<file path="config.mk">
export PLATFORM = asap7
export DESIGN_NAME = riscv_fetch_issue
export DESIGN_NICKNAME = d
export VERILOG_FILES = /design/src/rtl/riscv_pkg.sv /design/src/rtl/riscv_prefetch_fifo.sv /design/src/rtl/riscv_fetch_issue.sv
export SDC_FILE = /design/constraint.sdc
export NUM_CORES = 1
export LEC_CHECK = 0
export BUFFER_PORTS_ARGS = -buffer_cell BUFx2_ASAP7_75t_R
export CAP_MARGIN = 20
export CORE_ASPECT_RATIO = 0.8
export CORE_MARGIN = 1
export CORE_UTILIZATION = 55
export CORNER = TC
export CTS_CLUSTER_DIAMETER = 20
export DETAILED_ROUTE_END_ITERATION = 8
export PLACE_DENSITY = 0.8
export SYNTH_ARGS = -nofsm -noshare
export SYNTH_HDL_FRONTEND = slang
export SYNTH_SLANG_ARGS = --single-unit
</file>
<file path="constraint.sdc">
# times in ps, capacitances in fF
create_clock -name clk -period 410 [get_ports clk]
set_input_delay 41 -clock clk [delete_from_list [all_inputs] [get_ports clk]]
set_output_delay 41 -clock clk [all_outputs]
set_load 2 [all_outputs]
</file>
<file path="src/rtl/riscv_pkg.sv">
// Shared definitions for the fetch/issue front end.
//   - opcode class constants (bits [6:0] of an instruction)
//   - front-end state encoding
//   - prefetch FIFO entry layout {pc, instr}
//   - immediate decoders for B-type and J-type instructions
package riscv_pkg;

   localparam logic [6:0] OP_BRANCH = 7'b1100011;
   localparam logic [6:0] OP_JAL    = 7'b1101111;
   localparam logic [6:0] OP_JALR   = 7'b1100111;
   localparam logic [6:0] OP_SYSTEM = 7'b1110011;

   localparam logic [1:0] ST_IDLE    = 2'd0;
   localparam logic [1:0] ST_FETCH   = 2'd1;
   localparam logic [1:0] ST_WAIT_BR = 2'd2;
   localparam logic [1:0] ST_HALT    = 2'd3;

   typedef struct packed {
      logic [31:0] pc;
      logic [31:0] instr;
   } fetch_entry_t;

   function automatic logic [31:0] imm_b(input logic [31:0] instr);
      return {{20{instr[31]}}, instr[7], instr[30:25], instr[11:8], 1'b0};
   endfunction

   function automatic logic [31:0] imm_j(input logic [31:0] instr);
      return {{12{instr[31]}}, instr[19:12], instr[20], instr[30:21], 1'b0};
   endfunction

endpackage

</file>
<file path="src/rtl/riscv_prefetch_fifo.sv">
// Prefetch FIFO holding {pc, instr} pairs between instruction memory and issue.
// Ports:
//   clk, reset_n  : clock, asynchronous active-low reset
//   flush_i       : synchronous clear; wins over a simultaneous push/pop
//   push_i/wdata_i: write one 64-bit entry
//   pop_i         : advance the head (caller guarantees non-empty)
//   rdata_o       : head entry (registered storage, no write-to-read bypass)
//   count_o       : number of valid entries
//   empty_o       : count_o == 0
module riscv_prefetch_fifo
   import riscv_pkg::*;
#(
   parameter int DEPTH = 4
) (
   input  logic                   clk,
   input  logic                   reset_n,
   input  logic                   flush_i,
   input  logic                   push_i,
   input  logic [63:0]            wdata_i,
   input  logic                   pop_i,
   output logic [63:0]            rdata_o,
   output logic [$clog2(DEPTH):0] count_o,
   output logic                   empty_o
);

   localparam int PTR_W = $clog2(DEPTH);

   logic [63:0]      mem_q [DEPTH];
   logic [PTR_W-1:0] wr_ptr_q;
   logic [PTR_W-1:0] rd_ptr_q;
   logic [PTR_W:0]   count_q;

   always_ff @(posedge clk or negedge reset_n) begin
      if (!reset_n) begin
         wr_ptr_q <= '0;
         rd_ptr_q <= '0;
         count_q  <= '0;
      end else if (flush_i) begin
         wr_ptr_q <= '0;
         rd_ptr_q <= '0;
         count_q  <= '0;
      end else begin
         if (push_i) wr_ptr_q <= wr_ptr_q + PTR_W'(1);
         if (pop_i)  rd_ptr_q <= rd_ptr_q + PTR_W'(1);
         case ({push_i, pop_i})
            2'b10:   count_q <= count_q + (PTR_W + 1)'(1);
            2'b01:   count_q <= count_q - (PTR_W + 1)'(1);
            default: count_q <= count_q;
         endcase
      end
   end

   // Storage carries no reset; validity is tracked by the pointers/count.
   always_ff @(posedge clk) begin
      if (push_i && !flush_i) mem_q[wr_ptr_q] <= wdata_i;
   end

   assign rdata_o = mem_q[rd_ptr_q];
   assign count_o = count_q;
   assign empty_o = (count_q == '0);

endmodule

</file>
<file path="src/rtl/riscv_fetch_issue.sv">
// Instruction fetch-and-issue front end feeding the core's push interface.
// Ports:
//   clk, reset_n      : clock, asynchronous active-low reset
//   run               : level enable for fetch/issue
//   imem_en/imem_addr : read strobe and word address to instruction SRAM
//   imem_rdata        : SRAM read data, valid the cycle after imem_en
//   push_ops/opcode/issue_pc : registered issue of one instruction per cycle
//   branch_taken      : core's registered branch outcome
//   halted            : registered, high once a JALR/SYSTEM has been issued
module riscv_fetch_issue
   import riscv_pkg::*;
#(
   parameter int          IMEM_AW    = 10,
   parameter int          FIFO_DEPTH = 4,
   parameter logic [31:0] RESET_PC   = 32'h0
) (
   input  logic               clk,
   input  logic               reset_n,
   input  logic               run,
   output logic               imem_en,
   output logic [IMEM_AW-1:0] imem_addr,
   input  logic [31:0]        imem_rdata,
   output logic               push_ops,
   output logic [31:0]        opcode,
   output logic [31:0]        issue_pc,
   input  logic               branch_taken,
   output logic               halted
);

   localparam int          CNT_W   = $clog2(FIFO_DEPTH) + 1;
   localparam logic [CNT_W:0] DEPTH_L = (CNT_W + 1)'(FIFO_DEPTH);
   // Byte-address space covered by the instruction memory; PCs wrap inside it.
   localparam logic [31:0] PC_MASK = (32'h1 << (IMEM_AW + 2)) - 32'h1;

   logic [1:0]  state_q, state_d;
   logic [31:0] fetch_pc_q, fetch_pc_d;
   logic        epoch_q, epoch_d;
   logic        wcnt_q, wcnt_d;
   logic        rd_vld_q;
   logic [31:0] rd_pc_q;
   logic        rd_epoch_q;
   logic        push_q;
   logic [31:0] opcode_q;
   logic [31:0] issue_pc_q;
   logic        halted_q;
   logic [31:0] br_pc_q;
   logic [31:0] br_imm_q;

   logic             fetch_go;
   logic             pop;
   logic             flush;
   logic             wr_en;
   logic [63:0]      fifo_rdata;
   logic [CNT_W-1:0] fifo_cnt;
   logic             fifo_empty;
   logic [CNT_W:0]   occ;
   fetch_entry_t     head;
   logic [6:0]       head_op;
   logic [31:0]      pc_inc;
   logic [31:0]      jal_tgt;
   logic [31:0]      br_tgt;

   riscv_prefetch_fifo #(
      .DEPTH (FIFO_DEPTH)
   ) u_fifo (
      .clk     (clk),
      .reset_n (reset_n),
      .flush_i (flush),
      .push_i  (wr_en),
      .wdata_i ({rd_pc_q, imem_rdata}),
      .pop_i   (pop),
      .rdata_o (fifo_rdata),
      .count_o (fifo_cnt),
      .empty_o (fifo_empty)
   );

   assign head    = fetch_entry_t'(fifo_rdata);
   assign head_op = head.instr[6:0];

   // Reserve a FIFO slot for every outstanding read so returning data always fits.
   assign occ      = {1'b0, fifo_cnt} + {{CNT_W{1'b0}}, rd_vld_q};
   assign fetch_go = ((state_q == ST_FETCH) || (state_q == ST_WAIT_BR)) && (occ < DEPTH_L);
   assign pop      = (state_q == ST_FETCH) && !fifo_empty;
   // Reads issued before a redirect carry the old epoch and are dropped here.
   assign wr_en    = rd_vld_q && (rd_epoch_q == epoch_q);

   assign pc_inc  = (fetch_pc_q + 32'd4) & PC_MASK;
   assign jal_tgt = (head.pc + imm_j(head.instr)) & PC_MASK;
   assign br_tgt  = (br_pc_q + br_imm_q) & PC_MASK;

   always_comb begin
      state_d    = state_q;
      fetch_pc_d = fetch_go ? pc_inc : fetch_pc_q;
      epoch_d    = epoch_q;
      wcnt_d     = wcnt_q;
      flush      = 1'b0;
      case (state_q)
         ST_IDLE: begin
            if (run) state_d = ST_FETCH;
         end
         ST_FETCH: begin
            state_d = run ? ST_FETCH : ST_IDLE;
            if (pop) begin
               if (head_op == OP_JAL) begin
                  fetch_pc_d = jal_tgt;
                  flush      = 1'b1;
                  epoch_d    = ~epoch_q;
               end else if (head_op == OP_BRANCH) begin
                  state_d = ST_WAIT_BR;
                  wcnt_d  = 1'b0;
               end else if ((head_op == OP_JALR) || (head_op == OP_SYSTEM)) begin
                  state_d = ST_HALT;
               end
            end
         end
         ST_WAIT_BR: begin
            // First edge lets the core evaluate; the second edge samples its result.
            if (!wcnt_q) begin
               wcnt_d = 1'b1;
            end else begin
               state_d = run ? ST_FETCH : ST_IDLE;
               if (branch_taken) begin
                  fetch_pc_d = br_tgt;
                  flush      = 1'b1;
                  epoch_d    = ~epoch_q;
               end
            end
         end
         default: begin
            state_d = state_q;
         end
      endcase
   end

   always_ff @(posedge clk or negedge reset_n) begin
      if (!reset_n) begin
         state_q    <= ST_IDLE;
         fetch_pc_q <= RESET_PC;
         epoch_q    <= 1'b0;
         wcnt_q     <= 1'b0;
         rd_vld_q   <= 1'b0;
         rd_pc_q    <= '0;
         rd_epoch_q <= 1'b0;
         push_q     <= 1'b0;
         opcode_q   <= '0;
         issue_pc_q <= '0;
         halted_q   <= 1'b0;
      end else begin
         state_q    <= state_d;
         fetch_pc_q <= fetch_pc_d;
         epoch_q    <= epoch_d;
         wcnt_q     <= wcnt_d;
         rd_vld_q   <= fetch_go;
         if (fetch_go) begin
            rd_pc_q    <= fetch_pc_q;
            rd_epoch_q <= epoch_q;
         end
         push_q <= pop;
         if (pop) begin
            opcode_q   <= head.instr;
            issue_pc_q <= head.pc;
         end
         halted_q <= (state_d == ST_HALT);
      end
   end

   // Branch context is only consumed in WAIT_BR, so it needs no reset.
   always_ff @(posedge clk) begin
      if (pop && (head_op == OP_BRANCH)) begin
         br_pc_q  <= head.pc;
         br_imm_q <= imm_b(head.instr);
      end
   end

   assign imem_en   = fetch_go;
   assign imem_addr = fetch_pc_q[IMEM_AW+1:2];
   assign push_ops  = push_q;
   assign opcode    = opcode_q;
   assign issue_pc  = issue_pc_q;
   assign halted    = halted_q;

endmodule

</file>
; Yosys cells after proc, flatten, opt, wreduce, memory -nomap -nowiden
; Memory sizes are Yosys's and may differ from the RTL's.
; Cells that the tools add are included.
[totals]
input_bits = 36
wordCells = 96
out_inout_bits = 77
latch_bits = 0
ram_bits = 256
mem_count = 1
rom_bits = 0
register_bits = 166
[classes]
n_mul = 0
mux = 36
n_lt_le_gt_ge = 1
bitwise = 1
add_sub_neg = 8
shift = 0
eq_ne = 16
n_reduce_logical = 17
n_div = 0
[memory_table]
columns = memory, words, word_bits, read_ports, rd_ports_with_merged_regs, wr, line_no
row1 = u_fifo.mem_q, 4, 64, 1, 0, 1, riscv_prefetch_fifo.sv:28  ; logic [63:0] mem_q [DEPTH];
[op_table]
columns = cell, n
row1 = 32-bit 2-to-1 mux, 5
row2 = 32-bit case mux with 2 select lines, 1
row3 = "7-bit == test, second input constant", 4
row4 = 12-bit adder, 2
row5 = 2-bit 2-to-1 mux, 10
row6 = 1-bit 2-to-1 mux, 14
row7 = "12-bit by 3-bit adder with 12-bit output, second input constant", 1
row8 = "2-bit inequality test, second input constant", 4
row9 = "2-bit == test, second input constant", 3
row10 = 1-bit case mux with 2 select lines, 3
row11 = 2-bit case mux with 3 select lines, 1
row12 = 3-bit case mux with 2 select lines, 1
row13 = 2-bit nonzero test, 3
row14 = 1-bit logical AND, 5
row15 = 5-bit AND reduction, 1
row16 = "2-bit by 1-bit adder with 2-bit output, second input constant", 2
row17 = 3-bit by 1-bit adder with 4-bit output, 1
row18 = "2-bit by 1-bit == test with 1-bit output, second input constant", 2
row19 = "4-bit by 3-bit < comparator with 1-bit output, second input constant", 1
row20 = "2-bit by 1-bit inequality test with 1-bit output, second input constant", 2
row21 = 4-bit AND reduction, 1
row22 = "3-bit by 1-bit adder with 3-bit output, second input constant", 1
row23 = 3-bit zero test, 1
row24 = 3-bit 2-to-1 mux, 1
row25 = 7 further kinds, 9

; Longest topological paths before layout
; Gate-level depths: netlist of the first run.
[depth]
word_depth = 9
mapped_depth = 14
depth_no_buf = 11

; Modules after synthesis
; Synthesis of the first run repeated with hierarchy kept, for this count alone.
[hier_totals]
cells_unflattened = 2149
area_unflattened_um2 = 290.492
[by_module_without_submodules]
columns = module, area_per_inst_um2, cells_per_inst, seq_area_each_um2, n_inst
row1 = riscv_prefetch_fifo, 176.287, 1362, 77.303, 1
row2 = riscv_fetch_issue, 114.205, 787, 58.262, 1

; Worst setup path before layout of the first run
; Ideal clock, no wire load.
[synth_path]
path_type = register to register
from = register u_fifo.rd_ptr_q[1]
to = register fetch_pc_q[11]
arrival_time_ps = 454.4
stages_incl_launch_ff = 15
slack_ps = -52.7
required_time_ps = 401.6
n_path_buf = 3
setup_ps = 8.4
period_less_slack_ps = 462.7
path_cell_list = DFFASRHQNx1 > BUFx12f > BUFx12f > BUFx12f > NAND2x1 > OA211x2 > AO21x1 > NAND2x1 > FAx1 > AO21x1 > AO221x1 > AO33x2 > AO221x1 > AO32x1 > AO21x2
[synth_via]
elab_chain_len = 5
word_cells_on_any_way = 6
classes_between = 1 x add/sub / 1 x eq/ne / 3 x mux / 1 x memory
[synth_lines]
columns = item, line_no
row1 = "start, declared", riscv_prefetch_fifo.sv:30  ; logic [PTR_W-1:0] rd_ptr_q;
row2 = "start signal, assigned", riscv_prefetch_fifo.sv:44  ; if (pop_i) rd_ptr_q <= rd_ptr_q + PTR_W'(1);
row3 = memory 4 x 64 bit (*), -
row4 = 12-bit adder / 7-bit == test (equally long branches), "riscv_fetch_issue.sv:88, riscv_fetch_issue.sv:104"
row5 = 32-bit 2-to-1 mux (*), riscv_fetch_issue.sv:104  ; if (head_op == OP_JAL) begin
row6 = 32-bit 2-to-1 mux (*), riscv_fetch_issue.sv:103  ; if (pop) begin
row7 = 32-bit case mux with 2 select lines (*), riscv_fetch_issue.sv:97  ; case (state_q)
row8 = via fetch_pc_d[11], riscv_fetch_issue.sv:36  ; logic [31:0] fetch_pc_q, fetch_pc_d;
row9 = "end signal, assigned", riscv_fetch_issue.sv:150  ; fetch_pc_q <= fetch_pc_d;
row10 = "end, declared", riscv_fetch_issue.sv:36
; Mark *: on every way through the listed nets, which the timed path passes. The rest lies on a longest branch.
; A chain may end at the register's enable or synchronous reset.

; Final worst setup path of the first run
[layout_path]
from = register u_fifo.rd_ptr_q[1]
to = memory u_fifo.mem_q[1][55]
[layout_via]
elab_chain_len = 9
[layout_lines]
columns = item, line_no
row1 = memory 4 x 64 bit, -
row2 = 7-bit == test, riscv_fetch_issue.sv:104
row3 = 1-bit 2-to-1 mux, riscv_fetch_issue.sv:104
row4 = 1-bit 2-to-1 mux, riscv_fetch_issue.sv:103
row5 = 1-bit case mux with 2 select lines, riscv_fetch_issue.sv:97
row6 = 1-bit zero test, riscv_prefetch_fifo.sv:55  ; if (push_i && !flush_i) mem_q[wr_ptr_q] <= wdata_i;
row7 = 1-bit logical AND, riscv_prefetch_fifo.sv:55
row8 = 1-bit 2-to-1 mux, riscv_prefetch_fifo.sv:55
row9 = 1-bit 2-to-1 mux (not written as such), riscv_prefetch_fifo.sv:55
row10 = "end, declared", riscv_prefetch_fifo.sv:28
; No other way between the ends.

==> results.md, run 1 <==
| Item | This run |
|---|---|
| Result of the run | complete, but fails checks |
| Number of pins with negative max-slew slack in the final report | 0 |
| FFs w/ async S/R, synth | 0.339 |
| Max incr delay on CP | 69 ps |
| Endpoints failing hold | 0 |
| Buf+Inv Stages, Crit Path | 4 |
| Critical Path Sink Type | flip-flop |
| Violated checks | negative setup slack |
| Clock transition time at the flip-flop clock pins of the worst setup and hold paths | 19 ps |
| Global-route wire length before repair | 9480 µm |
| Antenna viol nets, final | 0 |
| Synth Cell Area | 289 µm² |
| Number of fillers in the final layout | 2404 |
| Count of synthesis-stage warnings from yosys | 1 |
| Hold Path End | u_fifo.mem_q[2][18]$_DFFE_PP_ |
| Flip-flop and latch count after synthesis | 422 |
| Total area of multi-input combinational cells | 133 µm² |
| Cell chain of the critical path | BUFx6f > BUFx6f > AND2x2 > AO211x2 > AO211x2 > OR5x1 > NOR2x2 > NOR2x2 > AND3x4 > BUFx3 > BUFx12f > AND2x2 > AOI21x1 |
| Worst hold path type | input port to flip-flop |
| Critical path's top delay family | simple AND/OR/NAND/NOR gates |
| Cell count of the worst reg-to-reg path | 13 |
| CTS tree | done |
| Skew-Pair Late Insertion Delay | 96 ps |
| Setup skew after layout | 10.8 ps |
| GR Util M4 | 0.0268 |
| GRT Residual Overflow | 0 |
| Part of the power in combinational logic | 0.516 |
| Simple-gate share of the synthesized area | 0.192 |
| Final Critical Period | 443 ps |
| Total clock sinks | 422 |
| Routed via count | 19900 |
| Proportion of synthesized chip area in sequential cells | 0.468 |
| Top library cells by usage in the layout, fill and taps aside | 279 x DFFHQNx1_ASAP7_75t_R, 210 x NAND2x1_ASAP7_75t_R, 207 x INVx1_ASAP7_75t_R |
| Global Route Usage Sum | 0.117 |
| Slowest-stage cell, CP | DFFASRHQNx1_ASAP7_75t_R |
| Worst setup slack after placement | -37.2 ps |
| Setup TNS Final | -5917 ps |
| Die W | 27.6 µm |
| Final Cycle Share | 1.08 |
| Sw Ratio | 0.354 |
| M4 wire len | 757 µm |
| Detailed Route WL | 6230 µm |
| Number of nets in the finished design | 2482 |
| Routed M2 length | 2270 µm |
| Core Rows | 75 |
| M3 routing resource usage after global routing | 0.238 |
| Pin count of the biggest net entering global routing | 77 |
| Core outline area | 518 µm² |
| Internal power consumption | 4.80 mW |
| Wire length per cell after detailed routing | 2.35 µm |
| Adder and majority cell fraction of the synthesized area | 0.00640 |
| Largest driver fanout on the critical path | 26 |
| Slack of the worst reg-to-reg path | -33 ps |
| Class of the most critical setup path | flip-flop to flip-flop |
| HPWL after detailed placement | 4030 µm |
| Crit Reg-Reg Startpoint | u_fifo.rd_ptr_q[1]$_DFFE_PN0P_ |
| Tightest Pin Transition | 281 ps |
| Max_cap viols | 0 |
| Maximum clock insertion buffer count | 3 |
| Global route hottest layer | M2 |
| Reg2reg end | u_fifo.mem_q[1][55]$_DFFE_PP_ |
| Sort of element at the start of the critical path | flip-flop |
| Number of buffers inserted by port buffering | 112 |
| Count of different cell masters after synthesis | 46 |
| Average via count per standard cell | 7.50 |
| Fraction of M2 tracks used by global routing | 0.285 |
| Req. time, crit path | 487 ps |
| Initial core utilization | 0.558 |
| Area share of xor/xnor cells in the synthesized design | 0.0280 |
| IO Count | 113 |
| Weighted congestion at the end of routability-driven global placement | 0.599 |
| Max transition margin | 0.122 |
| Fraction of power consumed by sequential logic | 0.359 |
| Layout-stage area growth over the synthesis result | 16.3% |
| Power density of the placed cells | 22100 nW/µm² |
| M3 layer wire length in the routed design | 3040 µm |
| Depth of the worst hold-timing path | 4 |
| Total net switching power | 2.63 mW |
| Combinational family with the most area after synthesis | compound AO/OA/AOI/OAI gates |
| Fmax achieved | 2260 MHz |
| Post-Synthesis Mean Instance Area | 0.139 µm² |
| Final Setup Violations | 301 |
| Worst hold start | imem_rdata[18] |
| Die H | 22.5 µm |
| Footprint of the flip-flops and latches | 136 µm² |
| Clock Power Share | 0.125 |
| CTS H-Tree Depth | 1 |
| Lkg Pwr | 295 nW |
| Worst Slack Setup Final | -33.3 ps |
| Total die area | 622 µm² |
| Clock tree root driver cell | BUFx8_ASAP7_75t_R |
| Number of antenna diodes | 0 |
| RSZ-0062 raised after global routing | true |
| Number of optimization iterations in the first detailed-route pass | 6 |
| Number of instances in the synthesized netlist | 2075 |
| Peak supply drop | 0.00828 V |
| Compound-cell area share of the yosys netlist | 0.225 |
| Proportion of layout cells with a drive suffix above 1 | 0.407 |
| Number of CTS-inserted buffers | 22 |
| First DRT Iteration DRCs | 604 |
| Ys flop type | DFFHQNx1_ASAP7_75t_R |
| Most frequent standard cell in the layout excluding fill and tap cells | DFFHQNx1_ASAP7_75t_R |
| Drt drc | 0 |
| Number of global-route vias before repair | 17800 |
| Data arrival time at the worst-slack endpoint | 520 ps |
worst register-to-register path, delay by kind of cell (launching register included):
family                 cells  stage delay (ps)
flip-flops                 1               69
buffers and inverters      4               95
AO/OA/AOI/OAI              3               61
AND/OR/NAND/NOR            6              202
sequential cells by signal, summed over array words and instances (netlist names), 2 cells and up:
name             cells
u_fifo.count_o       3
opcode              32
fetch_pc_q          32
u_fifo.rd_ptr_q      2
br_imm_q            11
rd_pc_q             32
state_q              2
u_fifo.wr_ptr_q      2
u_fifo.mem_q       256
issue_pc            32
br_pc_q             12
logic make-up after synthesis:
logic type / count (synthesis)
AO/OA/AOI/OAI: 597
adder cells (fa/ha/maj): 13
other: 1
buffers and inverters: 363
flip-flops: 422
XOR/XNOR: 50
AND/OR/NAND/NOR: 629
power groups by stage:
stage	Combinational (mW)	Sequential, mW	Clock, mW
floorplan	3.00	2.63	0
global placement	3.53	2.68	0
detailed placement	3.58	2.69	0
CTS	3.76	2.66	0.925
global route	3.99	2.70	0.959
finish	3.84	2.67	0.926
routing by layer:
layer | vias up | part of all wire
M1 | 7339 | -
M5 | 6 | 0.026
M3 | 1327 | 0.49
M2 | 11100 | 0.36
M7 | - | 0.00016
M6 | 4 | 0
M4 | 131 | 0.12
synth_stat cells, types with 11 or more instances:
| master | n | area, µm² |
|---|---|---|
| OA211x2_ASAP7_75t_R | 97 | 11.3 |
| BUFx4f_ASAP7_75t_R | 12 | 1.40 |
| AND2x2_ASAP7_75t_R | 180 | 15.7 |
| AO21x1_ASAP7_75t_R | 157 | 13.7 |
| BUFx2_ASAP7_75t_R | 90 | 6.56 |
| OAI21x1_ASAP7_75t_R | 14 | 1.63 |
| BUFx3_ASAP7_75t_R | 30 | 2.62 |
| BUFx6f_ASAP7_75t_R | 14 | 2.04 |
| DFFASRHQNx1_ASAP7_75t_R | 143 | 54.2 |
| OR3x1_ASAP7_75t_R | 50 | 4.37 |
| AND3x1_ASAP7_75t_R | 14 | 1.22 |
| XNOR2x2_ASAP7_75t_R | 35 | 5.61 |
| OA21x2_ASAP7_75t_R | 157 | 16.0 |
| INVx1_ASAP7_75t_R | 210 | 9.19 |
| NAND2x1_ASAP7_75t_R | 222 | 19.4 |
| MAJx2_ASAP7_75t_R | 11 | 1.44 |
| NOR2x1_ASAP7_75t_R | 115 | 10.1 |
| AO211x2_ASAP7_75t_R | 11 | 2.57 |
| AO21x2_ASAP7_75t_R | 23 | 2.35 |
| DFFHQNx1_ASAP7_75t_R | 279 | 81.4 |
| AOI21x1_ASAP7_75t_R | 101 | 11.8 |
| OR2x2_ASAP7_75t_R | 31 | 2.71 |
worst max path at each step:
| stage | from | to | slack (ps) | depth (start not counted) |
|---|---|---|---|---|
| 2_1_floorplan | u_fifo.rd_ptr_q[1]$_DFFE_PN0P_ | fetch_pc_q[11]$_DFF_PN0_ | -44 | 14 |
| 3_3_place_gp | u_fifo.rd_ptr_q[1]$_DFFE_PN0P_ | u_fifo.mem_q[1][35]$_DFFE_PP_ | -30 | 11 |
| 3_5_place_dp | u_fifo.rd_ptr_q[1]$_DFFE_PN0P_ | u_fifo.mem_q[3][46]$_DFFE_PP_ | -37 | 11 |
| 4_1_cts | u_fifo.rd_ptr_q[1]$_DFFE_PN0P_ | u_fifo.mem_q[2][47]$_DFFE_PP_ | -16 | 13 |
| 5_1_grt | u_fifo.rd_ptr_q[0]$_DFFE_PN0P_ | fetch_pc_q[11]$_DFF_PN0_ | -39 | 13 |
| 6_report | u_fifo.rd_ptr_q[1]$_DFFE_PN0P_ | u_fifo.mem_q[1][55]$_DFFE_PP_ | -33 | 13 |
metrics by stage:
step                power [mW]  cells  utilization  instance area [µm²]  hold WS [ps]
global route              7.65   2648        0.649                  336        -0.760
detailed placement        6.27   2490        0.596                  309          51.8
floorplan                 5.63   2217            -                  296          19.8
global placement          6.22   2490        0.596                  309          51.2
finish                    7.43   2648        0.649                  336          2.53
CTS                       7.34   2631        0.640                  332         0.730
layout make-up:
type                            instances  area share
Clock buffer                           34      0.0283
Clock inverter                          6     0.00156
Inverter                              212      0.0279
Multi-Input combinational cell       1289       0.396
Sequential cell                       422       0.403
Tap cell                              188      0.0163
Tie cell                              143      0.0186
Timing Repair Buffer                  354       0.108
timing repair:
action / CTS / global route
setup endpoints to repair: 282 / 299
setup buffers: 16 / 10
gates resized for setup: 99 / 50
pin swaps: 17 / 13
hold buffers: 69 / 2
endpoints found under the hold margin: 170 / 2
gates cloned: 16 / 6
(Power assumes the default switching activity.)
==> inputs of run 2 (changes only) <==
- CTS_CLUSTER_SIZE: not set -> 28
- PLACE_DENSITY: 0.8 -> 0.77
- clock period: 410 -> 500 ps (I/O delays scaled with it)
==> run 2 against run 1 <==
The flow now finishes without violations; wire length down 7.7%; setup slack better by 47 ps; register-to-register slack better by 47 ps; combinational power down 28%; clock skew up 2.5 ps; worst hold slack better by 1.8 ps; die area unchanged; global-route usage down 0.74 points; cell area down 7.0%; sequential power down 19%; clock-buffer cell count down 3; cell count down 5.1%; critical path type unchanged; largest cell class unchanged.
==> results.md, run 2 (synthesis gave the netlist of run 1 again) <==
| Item | This run |
|---|---|
| Die H | 22.5 µm |
| Weighted congestion at the end of routability-driven global placement | 0.574 |
| Final Cycle Share | 0.972 |
| Number of fillers in the final layout | 2617 |
| Proportion of layout cells with a drive suffix above 1 | 0.359 |
| Worst hold path type | input port to flip-flop |
| Global route hottest layer | M2 |
| Result of the run | complete, no violations |
| Number of global-route vias before repair | 17100 |
| Layout-stage area growth over the synthesis result | 8.08% |
| Max transition margin | 0.367 |
| Sw Ratio | 0.365 |
| HPWL after detailed placement | 3810 µm |
| Pin count of the biggest net entering global routing | 86 |
| Top library cells by usage in the layout, fill and taps aside | 279 x DFFHQNx1_ASAP7_75t_R, 222 x NAND2x1_ASAP7_75t_R, 209 x INVx1_ASAP7_75t_R |
| Total clock sinks | 422 |
| CTS tree | done |
| Setup TNS Final | 0 ps |
| Number of buffers inserted by port buffering | 112 |
| Overall power consumption | 5.54 mW |
| Number of antenna diodes | 0 |
| Core outline area | 518 µm² |
| Final Critical Period | 486 ps |
| Antenna viol nets, final | 0 |
| Fraction of power consumed by sequential logic | 0.392 |
| Initial core utilization | 0.558 |
| Part of the power in combinational logic | 0.498 |
| Clock tree root driver cell | BUFx8_ASAP7_75t_R |
| Data arrival time at the worst-slack endpoint | 560 ps |
| Die W | 27.6 µm |
| Total die area | 622 µm² |
| Final standard cell area without fillers | 313 µm² |
| Number of cells upsized or downsized after cts | 0 |
| Number of optimization iterations in the first detailed-route pass | 6 |
| Wire length per cell after detailed routing | 2.29 µm |
| Power density of the placed cells | 17700 nW/µm² |
| Total net switching power | 2.02 mW |
| Global Route Usage Sum | 0.109 |
| Endpoints failing hold | 0 |
| Final Setup Violations | 0 |
| Skew-Pair Late Insertion Delay | 96 ps |
| Internal power consumption | 3.52 mW |
| Detailed Route WL | 5750 µm |
| Peak supply drop | 0.00795 V |
| Tightest Pin Transition | 202 ps |
| Sort of element at the start of the critical path | flip-flop |
| Routed via count | 18800 |
| Placed cell area | 300 µm² |
| Class of the most critical setup path | flip-flop to flip-flop |
| Flip-flop count of the largest register after layout | 256 |
| Number of pins with negative max-slew slack in the final report | 0 |
| Average via count per standard cell | 7.48 |
| GR Util M4 | 0.0192 |
| Clock Power Share | 0.110 |
| Total area of multi-input combinational cells | 131 µm² |
| Setup skew after layout | 13.3 ps |
| Number of cells after detailed placement | 2408 |
| Most frequent standard cell in the layout excluding fill and tap cells | DFFHQNx1_ASAP7_75t_R |
| Largest driver fanout on the critical path | 70 |
| M3 routing resource usage after global routing | 0.220 |
| Footprint of the flip-flops and latches | 136 µm² |
| Register with the most flip-flops | u_fifo.mem_q |
| Post-route insts no fill | 2514 |
| Core Rows | 75 |
| IO Count | 113 |
| First DRT Iteration DRCs | 538 |
| Max_cap viols | 0 |
| Critical Path Sink Type | flip-flop |
| Req. time, crit path | 574 ps |
| Global-route wire length before repair | 8930 µm |
| GRT Residual Overflow | 0 |
| Clock transition time at the flip-flop clock pins of the worst setup and hold paths | 23 ps |
| CTS H-Tree Depth | 1 |
| Drt drc | 0 |
| Fraction of M2 tracks used by global routing | 0.279 |
| RSZ-0062 raised after global routing | false |
| Maximum clock insertion buffer count | 3 |
| Number of CTS-inserted buffers | 19 |
| Lkg Pwr | 246 nW |
| Fmax achieved | 2060 MHz |
| Number of nets in the finished design | 2352 |
| Final standard cell utilization of the core | 0.603 |
[run 2: worst paths after layout]
check	start	to	slack (ps)	cells past startpoint
max in group asynchronous	reset_n	rd_pc_q[26]$_DFFE_PN0P_	419	3
worst max register to register	u_fifo.rd_ptr_q[1]$_DFFE_PN0P_	u_fifo.mem_q[3][46]$_DFFE_PP_	14	11
worst min register to register	fetch_pc_q[31]$_DFF_PN0_	rd_pc_q[31]$_DFFE_PN0P_	51	1
worst max-delay path	u_fifo.rd_ptr_q[1]$_DFFE_PN0P_	u_fifo.mem_q[3][46]$_DFFE_PP_	14	11
worst min-delay path	imem_rdata[16]	u_fifo.mem_q[0][16]$_DFFE_PP_	4	3
min in group asynchronous	reset_n	fetch_pc_q[9]$_DFF_PN0_	8	3
[run 2: metal layers]
metal / routed length, µm / vias to the layer above
M1: - / 7073
M2: 2280 / 10600
M3: 2760 / 1062
M4: 584 / 115
M5: 125 / 0
M6: 0 / 0
M7: 0 / -
[run 2: timing repair]
action / in CTS / in global routing
endpoints found under the hold margin: 152 / 12
setup endpoints to repair: 0 / 28
hold buffers: 64 / 8
setup buffers: 0 / 1
[run 2: area by class of cell]
cell class	count	share of cell area
flip-flops and latches	422	0.433
multi-input cells	1289	0.417
repair buffers	227	0.0587
inverters	212	0.0298
clock buffers	31	0.0209
tie cells	143	0.0200
well taps	188	0.0175
clock inverters	2	0.00224
[run 2: worst max-delay path: stages, from the launching register on]
cell                     delay [ps]
DFFASRHQNx1_ASAP7_75t_R          74
BUFx6f_ASAP7_75t_R               36
AND2x2_ASAP7_75t_R               32
AO211x2_ASAP7_75t_R              24
AO22x1_ASAP7_75t_R               30
OR5x1_ASAP7_75t_R                59
NOR2x2_ASAP7_75t_R               22
NOR2x2_ASAP7_75t_R               23
AND3x1_ASAP7_75t_R               28
BUFx6f_ASAP7_75t_R               47
NAND2x1_ASAP7_75t_R              28
OA21x2_ASAP7_75t_R               25
[run 2: power groups by stage]
stage / clock network (mW) / registers (mW) / logic [mW]
after floorplan: 0 / 2.15 / 2.45
after global placement: 0 / 2.20 / 2.70
after detailed placement: 0 / 2.21 / 2.74
after CTS: 0.607 / 2.17 / 2.76
after global routing: 0.636 / 2.20 / 2.89
final: 0.606 / 2.17 / 2.76
[run 2: per-stage QoR]
stage	setup WS [ps]	hold WS [ps]
4_1_cts	25.1	0.265
5_1_grt	3.88	1.01
6_report	14.0	4.30
2_1_floorplan	37.3	28.8
3_5_place_dp	27.3	51.6
3_3_place_gp	35.4	51.2
==> inputs of run 3 (changes only) <==
- CORE_ASPECT_RATIO: 0.8 -> 1.2
==> run 3 against run 2 <==
Critical path depth is 1 higher; clock skew fell by 0.40 ps; wire length decreased by 0.38%; clock-buffer cell count up 1; cell count is 0.60% lower; largest cell class unchanged.
==> results.md, run 3 (synthesis gave the netlist of run 1 again) <==
| Item | This run |
|---|---|
| Class of the most critical setup path | flip-flop to flip-flop |
| Number of global-route vias before repair | 17100 |
| Weighted congestion at the end of routability-driven global placement | 0.570 |
| Cell mode on critical path | AO221x1_ASAP7_75t_R |
| Number of buffers inserted by port buffering | 112 |
| Die W | 22.9 µm |
| Slowest-stage cell, CP | DFFASRHQNx1_ASAP7_75t_R |
| Number of pins with negative max-slew slack in the final report | 0 |
| Max transition margin | 0.236 |
| RSZ-0062 raised after global routing | false |
| Pin count of the biggest net entering global routing | 88 |
| Final Cycle Share | 0.965 |
| Skew-Pair Late Insertion Delay | 94 ps |
| IO Count | 113 |
| Number of CTS-inserted buffers | 19 |
| Worst hold path type | input port to async pin |
| Core Rows | 92 |
| Average via count per standard cell | 7.44 |
| Flip-flop count of the largest register after layout | 256 |
| First DRT Iteration DRCs | 472 |
| Result of the run | complete, no violations |
| Drt drc | 0 |
| Proportion of layout cells with a drive suffix above 1 | 0.356 |
| Worst Slack Setup Final | 17.6 ps |
| Part of the power in combinational logic | 0.500 |
| M4 wire len | 532 µm |
| Worst setup slack after placement | 35.3 ps |
| Peak supply drop | 0.00688 V |
| Data arrival time at the worst-slack endpoint | 563 ps |
| Top library cells by usage in the layout, fill and taps aside | 279 x DFFHQNx1_ASAP7_75t_R, 222 x NAND2x1_ASAP7_75t_R, 208 x INVx1_ASAP7_75t_R |
| Setup TNS Final | 0 ps |
| Final Critical Period | 482 ps |
| Number of cells after detailed placement | 2407 |
| Total clock sinks | 422 |
| Internal power consumption | 3.52 mW |
| Fmax achieved | 2070 MHz |
| Post-route insts no fill | 2499 |
| Placed cell area | 301 µm² |
| Largest driver fanout on the critical path | 87 |
| Register with the most flip-flops | u_fifo.mem_q |
| CTS H-Tree Depth | 1 |
| Clock transition time at the flip-flop clock pins of the worst setup and hold paths | 21 ps |
| Min Hold Slack | 3.59 ps |
| Clock Power Share | 0.108 |
| Detailed Route WL | 5730 µm |
| Lkg Pwr | 246 nW |
| Routed M2 length | 2070 µm |
| Endpoints failing hold | 0 |
| Global Route Usage Sum | 0.110 |
| Number of antenna diodes | 0 |
| Req. time, crit path | 581 ps |
| GRT Residual Overflow | 0 |
| Critical Path Sink Type | flip-flop |
| CTS tree | done |
| Antenna viol nets, final | 0 |
| Max_cap viols | 0 |
| Number of fillers in the final layout | 2614 |
| Final Setup Violations | 0 |
| Fraction of power consumed by sequential logic | 0.392 |
| HPWL after detailed placement | 3870 µm |
| Global-route wire length before repair | 8970 µm |
| Clock tree root driver cell | BUFx8_ASAP7_75t_R |
| Sw Ratio | 0.363 |
| Cell chain of the critical path | BUFx10 > NAND2x1 > OA211x2 > OR2x2 > INVx1 > FAx1 > AO21x1 > AO221x1 > AO33x2 > AO221x1 > AO32x1 > AO21x2 |
| Total die area | 622 µm² |
| Final standard cell utilization of the core | 0.601 |
| Die H | 27.1 µm |
| Maximum clock insertion buffer count | 3 |
| Layout-stage area growth over the synthesis result | 7.81% |
| Sort of element at the start of the critical path | flip-flop |
| Power density of the placed cells | 17700 nW/µm² |
| Initial core utilization | 0.557 |
| Tightest Pin Transition | 244 ps |
| Number of optimization iterations in the first detailed-route pass | 4 |
| Number of cells upsized or downsized after cts | 0 |
| Number of nets in the finished design | 2341 |
| Buf+Inv Stages, Crit Path | 2 |
| Max incr delay on CP | 75 ps |
| Core outline area | 519 µm² |
| Critical path's top delay family | compound AO/OA/AOI/OAI gates |
| Wire length per cell after detailed routing | 2.29 µm |
| M3 layer wire length in the routed design | 3040 µm |
| Total net switching power | 2.01 mW |
| Cell count of the worst reg-to-reg path | 12 |
| Number of gates on the worst path with buffers counted | 12 |
| Overall power consumption | 5.53 mW |
| Final standard cell area without fillers | 312 µm² |
| Routed via count | 18600 |
| Setup skew after layout | 12.9 ps |
| Most frequent standard cell in the layout excluding fill and tap cells | DFFHQNx1_ASAP7_75t_R |
## run 3: layout make-up
type | count | area [µm²] | area share
Clock buffer | 32 | 6.60 | 0.0212
Clock inverter | 1 | 0.554 | 0.00178
Inverter | 212 | 9.33 | 0.0299
Multi-Input combinational cell | 1289 | 131 | 0.418
Sequential cell | 422 | 136 | 0.435
Tap cell | 184 | 5.37 | 0.0172
Tie cell | 143 | 6.25 | 0.0200
Timing Repair Buffer | 216 | 17.8 | 0.0570
## run 3: per-layer routing
layer,vias up,track usage,share of wire
M7,-,0,0
M5,0,0.0132,0.015
M4,102,0.0150,0.093
M6,0,0,0
M1,7051,-,-
M2,10400,0.254,0.36
M3,1009,0.246,0.53
## run 3: worst paths after layout
kind / end / from / slack, ps
setup / recovery: fetch_pc_q[11]$_DFF_PN0_ / u_fifo.rd_ptr_q[1]$_DFFE_PN0P_ / 18
min in group clk: u_fifo.mem_q[0][1]$_DFFE_PP_ / imem_rdata[1] / 4
setup reg to reg: fetch_pc_q[11]$_DFF_PN0_ / u_fifo.rd_ptr_q[1]$_DFFE_PN0P_ / 18
max in group asynchronous: rd_pc_q[24]$_DFFE_PN0P_ / reset_n / 337
hold / removal: rd_pc_q[9]$_DFFE_PN0P_ / reset_n / 4
hold reg to reg: u_fifo.mem_q[2][43]$_DFFE_PP_ / u_fifo.mem_q[2][43]$_DFFE_PP_ / 51
## run 3: power groups by stage
stage	Clock, mW	Sequential (mW)	Combinational, mW
final	0.598	2.17	2.76
after global routing	0.627	2.20	2.89
after CTS	0.602	2.17	2.77
after detailed placement	0	2.21	2.75
after global placement	0	2.20	2.71
after floorplan	0	2.15	2.45
## run 3: worst reg2reg max path: stages (launching register included)
cell	delay, ps
DFFASRHQNx1_ASAP7_75t_R	75
BUFx10_ASAP7_75t_R	42
NAND2x1_ASAP7_75t_R	44
OA211x2_ASAP7_75t_R	40
OR2x2_ASAP7_75t_R	28
INVx1_ASAP7_75t_R	20
FAx1_ASAP7_75t_R	31
AO21x1_ASAP7_75t_R	34
AO221x1_ASAP7_75t_R	36
AO33x2_ASAP7_75t_R	40
AO221x1_ASAP7_75t_R	31
AO32x1_ASAP7_75t_R	28
AO21x2_ASAP7_75t_R	23
## run 3: repair_timing
action,CTS,global route
hold buffers,48,11
setup buffers,0,0
endpoints found under the setup margin,0,0
endpoints found under the hold margin,124,21
